### config.mk
export PLATFORM = asap7
export DESIGN_NAME = spw_tx_write_arbiter
export DESIGN_NICKNAME = d
export VERILOG_FILES = /design/src/rtl/spw_tx_write_arbiter.sv
export SDC_FILE = /design/constraint.sdc
export NUM_CORES = 1
export LEC_CHECK = 0
export ABC_AREA = 1
export BUFFER_PORTS_ARGS = -buffer_cell BUFx4_ASAP7_75t_R
export CAP_MARGIN = 25
export CORE_UTILIZATION = 50
export CORNER = TC
export CTS_CLUSTER_DIAMETER = 10
export DETAILED_ROUTE_END_ITERATION = 10
export PLACE_DENSITY = 0.72
export SLEW_MARGIN = 20
export SYNTH_ARGS = -nofsm -noshare
export SYNTH_HDL_FRONTEND = slang
export SYNTH_SLANG_ARGS = --single-unit
### constraint.sdc
# times in ps, capacitances in fF
create_clock -name CLOCK -period 270 [get_ports CLOCK]
set_clock_uncertainty 10 [all_clocks]
set_input_delay 13.5 -clock CLOCK [delete_from_list [all_inputs] [get_ports CLOCK]]
set_output_delay 13.5 -clock CLOCK [all_outputs]
set_load 0.5 [all_outputs]
### src/rtl/spw_tx_write_arbiter.sv
// Round-robin, packet-atomic arbiter for the SpaceWire TX FIFO write port.
// Each character is issued as a one-cycle fifo_we pulse followed by a forced low gap.
module spw_tx_write_arbiter #(
    parameter int N_REQ = 2,
    parameter int ID_W  = 1,
    parameter int GAP   = 3
) (
    input  logic               CLOCK,
    input  logic               RESET,
    input  logic [N_REQ-1:0]   req,
    input  logic [9*N_REQ-1:0] data_in,
    output logic [N_REQ-1:0]   ack,
    output logic [ID_W-1:0]    grant_id,
    output logic               busy,
    output logic [8:0]         fifo_data,
    output logic               fifo_we,
    input  logic               fifo_full
);
    localparam logic [1:0] S_IDLE  = 2'd0;
    localparam logic [1:0] S_ISSUE = 2'd1;
    localparam logic [1:0] S_GAP   = 2'd2;
    localparam logic [ID_W-1:0] LAST_INIT = ID_W'(N_REQ - 1);

    logic [1:0]       r_state;
    logic [ID_W-1:0]  r_last;
    logic [ID_W-1:0]  r_grant;
    logic             r_busy;
    logic             r_we;
    logic             r_eop;
    logic [N_REQ-1:0] r_ack;
    logic [8:0]       r_data;
    logic [3:0]       r_cnt;

    logic [8:0]       w_chars [N_REQ];
    logic [8:0]       w_char;
    logic             w_is_eop;
    logic             w_found;
    logic [ID_W-1:0]  w_winner;
    logic [ID_W-1:0]  w_cand;

    for (genvar g = 0; g < N_REQ; g++) begin : g_unpack
        assign w_chars[g] = data_in[9*g +: 9];
    end

    assign w_char   = w_chars[r_grant];
    // Only EOP (0x100) and EEP (0x101) close a packet; other control codes pass as data.
    assign w_is_eop = w_char[8] && (w_char[7:1] == 7'd0);

    // Rotating priority: scan starts one past the last requester that finished a packet.
    always_comb begin
        w_found  = 1'b0;
        w_winner = '0;
        w_cand   = '0;
        for (int i = 1; i <= N_REQ; i++) begin
            w_cand = ID_W'((int'(r_last) + i) % N_REQ);
            if (!w_found && req[w_cand]) begin
                w_found  = 1'b1;
                w_winner = w_cand;
            end
        end
    end

    always_ff @(posedge CLOCK) begin
        if (RESET) begin
            r_state <= S_IDLE;
            r_last  <= LAST_INIT;
            r_grant <= '0;
            r_busy  <= 1'b0;
            r_we    <= 1'b0;
            r_eop   <= 1'b0;
            r_ack   <= '0;
            r_data  <= '0;
            r_cnt   <= '0;
        end else begin
            case (r_state)
                S_IDLE: begin
                    if (w_found) begin
                        r_grant <= w_winner;
                        r_busy  <= 1'b1;
                        r_state <= S_ISSUE;
                    end
                end
                S_ISSUE: begin
                    // The lock is held here even if the owner drops req mid-packet.
                    if (req[r_grant] && !fifo_full) begin
                        r_data  <= w_char;
                        r_we    <= 1'b1;
                        r_ack   <= N_REQ'(1) << r_grant;
                        r_eop   <= w_is_eop;
                        r_cnt   <= 4'(GAP);
                        r_state <= S_GAP;
                    end
                end
                S_GAP: begin
                    r_we  <= 1'b0;
                    r_ack <= '0;
                    if (r_cnt == 4'd0) begin
                        if (r_eop) begin
                            r_last  <= r_grant;
                            r_busy  <= 1'b0;
                            r_state <= S_IDLE;
                        end else begin
                            r_state <= S_ISSUE;
                        end
                    end else begin
                        r_cnt <= r_cnt - 4'd1;
                    end
                end
                default: r_state <= S_IDLE;
            endcase
        end
    end

    assign ack       = r_ack;
    assign grant_id  = r_grant;
    assign busy      = r_busy;
    assign fifo_data = r_data;
    assign fifo_we   = r_we;
endmodule

==> metrics.md, run 1 <==
| Metric | Value |
|---|---|
| First-pass GRT wire length | `596 µm` |
| Post-synth top area cell | `DFFHQNx1` |
| Final setup viols | `0` |
| Post-synth net total | `197` |
| VDD IR max | `3.25 mV` |
| Total Routed Length | `349 µm` |
| Final nets | `239` |
| Full die area | `70.3 µm²` |
| Top-level I/O count | `37` |
| Antenna cells | `0` |
| CP arrival | `275 ps` |
| Core area | `39.2 µm²` |
| Top cell type's share of synthesized area | `31.5%` |
| Dpl cell area | `24.9 µm²` |
| Crit path capture | `ack[1]` |
| Clock Sinks | `22` |
| Worst path required time | `297 ps` |
| Die H | `8.38 µm` |
| Hold slack | `1.78 ps` |
| Final hold vios | `0` |
| GR Util All Layers | `6.81%` |
| Max transition margin | `69.9%` |
| CTS tree | `built` |
| Hold Path Class | `in2reg` |
| CTS root buffer | `BUFx2` |
| MaxCap Viol Count | `0` |
| Gpl congestion | `0.479` |
| Reg2reg path depth | `7` |
| Synth area leaders | `DFFHQNx1 (31%), NAND2x1 (13%), INVx1 (6.9%), NOR2x1 (6.4%), AND2x2 (6.0%)` |
| M2 WL | `140 µm` |
| DR WL M4 | `26 µm` |
| Grt total ovfl | `0` |
| FF-to-FF End | `ack[1]` |
| Area Overhead vs Synth | `25.1%` |
| Commonest non-fill, non-tap cells in the layout | `BUFx4 (36), INVx1 (32), NAND2x1 (30)` |
| Highest achievable clock rate | `4050 MHz` |
| Status | `complete, no violations` |
| DR WL M3 | `163 µm` |
| Hold depth | `5` |
| H-tree lvl count | `1` |
| Initial DRC Count | `12` |
| Post-DP HPWL | `288 µm` |
| Syn Area/Cell | `0.117 µm²` |
| Setup crit start | `r_state[1]` |
| PortBufs | `36` |
| Hold path start | `data_in[8]` |
| Mapped Cells | `174` |
| Crit path max fanout | `11` |
| Setup TNS | `0 ps` |
| Initial Util | `52.0%` |
| Remaining antenna violation count | `0` |
| Min Tclk post-route | `247 ps` |
| RSZ-0062 raised after global routing | `false` |
| Final Cycle Share | `91.5%` |
| Register area share after synthesis | `31.5%` |
| Yosys warnings | `1` |
| Total Power | `0.220 mW` |
| Drt pass-1 iters | `3` |
| CP endpoint kind | `flip-flop` |
| Row cnt | `23` |
| Cell variety after synth | `26` |
| Via count | `1388` |
| Commonest non-fill, non-tap cell in the layout | `BUFx4` |
| Clk pin slew, worst setup/hold paths | `40 ps` |
| DR vias/cell | `5.32` |
| DRC viols | `0` |
| Setup ws final | `22.9 ps` |
| Final Core Density | `65.0%` |
| WL/cell | `1.34 µm` |
| Final cell count without fillers | `261` |
| CTS Buffer Depth | `2` |
| Dpl cells | `253` |
| Die W | `8.38 µm` |
| Static leakage | `22.7 nW` |
| Vias in the first global route | `1460` |
| Layout cell share with drive strength beyond 1 | `40.0%` |
| Pwr/cell area | `8620 nW/µm²` |
| CP Class | `reg2reg` |
| Largest net degree at the start of global routing | `16` |
| Slew Limit Fails | `0` |
| Yosys reg bits | `22` |
| Cts bufs inserted | `3` |
| Finished Cell Area | `25.5 µm²` |
| Synth Cell Area | `20.4 µm²` |
| Post-CTS sizing | `0` |
| R2R setup slack | `23 ps` |
| Least-Margin Pin Slew | `96.2 ps` |
| Pre-CTS WS | `26.6 ps` |
| Worst-Skew Late Latency | `49 ps` |
| Startpoint type of the worst setup path | `flip-flop` |
| Reg2reg start | `r_state[1]` |
[cells by family (layout without fill, tap and decap cells)]
group / after synthesis / in the layout / synth area share (%)
DFF: 22 / 22 / 31.5
xor gates and xnor gates: 1 / 1 / 0.787
and+or+nand+nor: 78 / 78 / 38.6
buffers and inverters: 40 / 81 / 11.4
AOI/OAI and AO/OA: 33 / 33 / 17.7
[worst max-delay path, stage by stage, from the launching register on]
cell	delay, ps
DFFHQNx1	69
INVx2	20
NOR2x1	23
NAND3x2	37
INVx4	22
NAND2x1	22
NAND2x1	17
NOR2x2	12
[area by class of cell]
class | count | area, µm²
clock inverters | 1 | 0.0729
fillers | 221 | 13.7
inverters | 35 | 1.60
clock buffers | 3 | 0.219
multi-input cells | 112 | 11.6
repair buffers | 42 | 4.20
flip-flops and latches | 22 | 6.42
well taps | 46 | 1.34
[cells in the mapped netlist]
library cell	number
INVx1	32
AOI211x1	1
OA211x2	1
NOR2x1	15
BUFx12f	1
BUFx3	1
AND2x2	14
INVx4	1
INVx2	2
NAND3x2	1
AO21x2	7
NAND2x1	30
OAI21x1	6
OR3x1	2
NAND3x1	4
XOR2x2	1
AND3x1	2
BUFx2	1
OR2x2	1
AOI21x1	10
NOR2x2	8
BUFx6f	2
OR2x6	1
OA21x2	3
AO21x1	5
DFFHQNx1	22
[report_power, final]
| part | switching, mW | internal, mW | leakage, nW | total (mW) |
|---|---|---|---|---|
| sequential | 0.00411 | 0.104 | 4.88 | 0.108 |
| combinational | 0.0331 | 0.0347 | 17.5 | 0.0678 |
| clock | 0.0311 | 0.0131 | 0.281 | 0.0443 |
[worst min-delay path by stage]
stage              endpoint  slack (ps)
2_1_floorplan  fifo_data[1]          14
3_3_place_gp           busy          37
3_5_place_dp         ack[0]          38
4_1_cts            r_cnt[1]           2
5_1_grt        fifo_data[2]           3
6_report       fifo_data[8]           2
[flip-flops by register name, summed over array words and instances, names as in the netlist]
signal,flops
fifo_data,9
r_cnt,4
ack,2
r_state,2
busy,1
fifo_we,1
grant_id,1
r_eop,1
r_last,1
[repair_timing]
action,4_1_cts,5_1_grt
endpoints found under the hold margin,14,0
hold buffers,4,0
setup buffers,0,0
[routing by layer]
metal	up-vias	part of all wire [%]	track usage [%]
M1	606	-	-
M2	704	40	14.6
M3	55	47	13.4
M4	23	7.4	2.04
M5	0	5.4	3.34
M6	0	0	0
M7	-	0	0
(Power assumes the default switching activity.)
==> run 2: changes to the inputs <==
--- a/config.mk
+++ b/config.mk
@@ -8,11 +8,11 @@
 export ABC_AREA = 1
 export BUFFER_PORTS_ARGS = -buffer_cell BUFx4_ASAP7_75t_R
 export CAP_MARGIN = 25
-export CORE_UTILIZATION = 50
+export CORE_UTILIZATION = 54
 export CORNER = TC
 export CTS_CLUSTER_DIAMETER = 10
 export DETAILED_ROUTE_END_ITERATION = 10
-export PLACE_DENSITY = 0.72
+export PLACE_DENSITY = 0.77
 export SLEW_MARGIN = 20
 export SYNTH_ARGS = -nofsm -noshare
 export SYNTH_HDL_FRONTEND = slang
==> constraint.sdc (replaced) <==
# times in ps, capacitances in fF
create_clock -name CLOCK -period 230 [get_ports CLOCK]
set_clock_uncertainty 10 [all_clocks]
set_input_delay 11.5 -clock CLOCK [delete_from_list [all_inputs] [get_ports CLOCK]]
set_output_delay 11.5 -clock CLOCK [all_outputs]
set_load 0.5 [all_outputs]
==> run 2 against run 1 <==
Non-clock buffer count up 17. Highest routed layer unchanged. Largest power group unchanged. Hold slack better by 0.32 ps. Die area down 5.7%. Sequential power up 17%. Critical path type unchanged. Worst setup slack worse by 22 ps.
==> metrics.md, run 2 (synthesized netlist as in run 1, its figures left out) <==
| Metric | Value |
|---|---|
| Full die area | `66.3 µm²` |
| Initial DRC Count | `11` |
| VDD IR max | `3.21 mV` |
| Drt pass-1 iters | `3` |
| Initial Util | `56.2%` |
| Fillers | `212` |
| Internal power | `0.191 mW` |
| Die H | `8.14 µm` |
| Dpl cells | `260` |
| Total Routed Length | `388 µm` |
| Min Tclk post-route | `229 ps` |
| Pwr/cell area | `9980 nW/µm²` |
| Combinational Power Share | `33.1%` |
| Hold Path Class | `in2reg` |
| DR vias/cell | `5.44` |
| CP Class | `reg2reg` |
| Startpoint type of the worst setup path | `flip-flop` |
| H-tree lvl count | `1` |
| Vias in the first global route | `1544` |
| Sw Pwr | `0.0827 mW` |
| PortBufs | `36` |
| Final nets | `257` |
| MaxCap Viol Count | `0` |
| Clk pin slew, worst setup/hold paths | `39 ps` |
| Remaining antenna violation count | `0` |
| CTS root buffer | `BUFx2` |
| Crit path max fanout | `5` |
| Grt total ovfl | `0` |
| CTS tree | `built` |
| Final Cycle Share | `99.4%` |
| First-pass GRT wire length | `635 µm` |
| CP endpoint kind | `flip-flop` |
| Clock Sinks | `22` |
| CTS Buffer Depth | `2` |
| Seq pwr share | `46.1%` |
| Least-Margin Pin Slew | `98.3 ps` |
| DRC viols | `0` |
| Area Overhead vs Synth | `34.6%` |
| Commonest non-fill, non-tap cells in the layout | `BUFx4 (36), INVx1 (31), NAND2x1 (29)` |
| Gpl congestion | `0.506` |
| Via count | `1507` |
| Top-level I/O count | `37` |
| Row cnt | `22` |
| Switch share | `30.2%` |
| Commonest non-fill, non-tap cell in the layout | `BUFx4` |
| Hold slack | `2.10 ps` |
| Die W | `8.14 µm` |
| Total Power | `0.274 mW` |
| Final hold vios | `0` |
| CP arrival | `253 ps` |
| Clock share of power | `20.8%` |
| Post-DP HPWL | `300 µm` |
| GR Util All Layers | `7.45%` |
| Cts bufs inserted | `3` |
| Final cell count without fillers | `277` |
| Highest achievable clock rate | `4370 MHz` |
| R2R setup slack | `1 ps` |
| Layout cell share with drive strength beyond 1 | `46.4%` |
| Worst-Skew Late Latency | `49 ps` |
| Static leakage | `26.5 nW` |
| RSZ-0062 raised after global routing | `true` |
| Core area | `36.2 µm²` |
| WL/cell | `1.40 µm` |
| Max transition margin | `69.3%` |
| Status | `complete, no violations` |
| Slew Limit Fails | `0` |
| Max reg flops | `9` |
| Final setup viols | `0` |
| Largest net degree at the start of global routing | `13` |
| Antenna cells | `0` |
| Worst path required time | `255 ps` |
run 2: cell types whose count changed in the layout (fill, tap and decap cells not counted), moves of 2 or more:
cell / previous run / this run
NOR2x1: 15 / 13
NOR2x2: 8 / 10
BUFx3: 1 / 16
BUFx6f: 1 / 4
run 2: worst max-delay path, cell delays in order (launching register included):
cell,delay (ps)
DFFHQNx1,76
BUFx3,32
BUFx3,19
NOR2x1,11
NOR2x1,15
NAND2x1,12
NOR2x1,14
NAND2x1,12
AOI21x1,12
run 2: area by class of cell:
cell class              instances  area [µm²]  share of cell area (%)
multi-input cells             112        11.8                    43.1
inverters                      35        1.65                    6.00
repair inverters                1      0.0583                   0.213
repair buffers                 59        5.88                    21.4
clock buffers                   4       0.335                    1.22
well taps                      44        1.28                    4.68
flip-flops and latches         22        6.42                    23.4
run 2: timing repair:
| action | CTS | global route |
|---|---|---|
| gates cloned | 0 | 2 |
| pin swaps | 0 | 12 |
| setup buffers | 3 | 5 |
| hold buffers | 3 | 0 |
| endpoints found under the setup margin | 3 | 8 |
| hold endpoints to repair | 14 | 0 |
| gates resized for setup | 0 | 8 |
run 2: per-stage QoR:
stage / util [%] / TNS, ps / setup slack (ps) / cell area (µm²)
2_1_floorplan: - / 0 / 2.35 / 20.4
3_3_place_gp: 70.9 / 0 / 4.53 / 25.7
3_5_place_dp: 70.9 / 0 / 1.38 / 25.7
4_1_cts: 73.5 / 0 / 0.536 / 26.6
5_1_grt: 75.7 / -6.65 / -5.33 / 27.4
6_report: 75.7 / 0 / 1.30 / 27.4
run 2: final timing paths:
path,from,to,cells after the start
max,grant_id,r_eop,8
min,RESET,fifo_data[1],4
min reg2reg,fifo_data[0],fifo_data[0],1
max reg2reg,grant_id,r_eop,8
run 2: metal layers:
layer / global-route usage (%) / wire [µm]
M5: 2.27 / 11
M2: 14.7 / 144
M7: 0 / 0
M6: 0 / 0
M3: 16.5 / 197
M4: 2.54 / 34
run 2: power by group through the flow:
stage	clock, mW	combinational [mW]	sequential [mW]
floorplan	0	0.0589	0.131
global route	0.0610	0.0946	0.127
finish	0.0571	0.0907	0.126
detailed placement	0	0.0838	0.131
global placement	0	0.0828	0.131
CTS	0.0576	0.0873	0.126
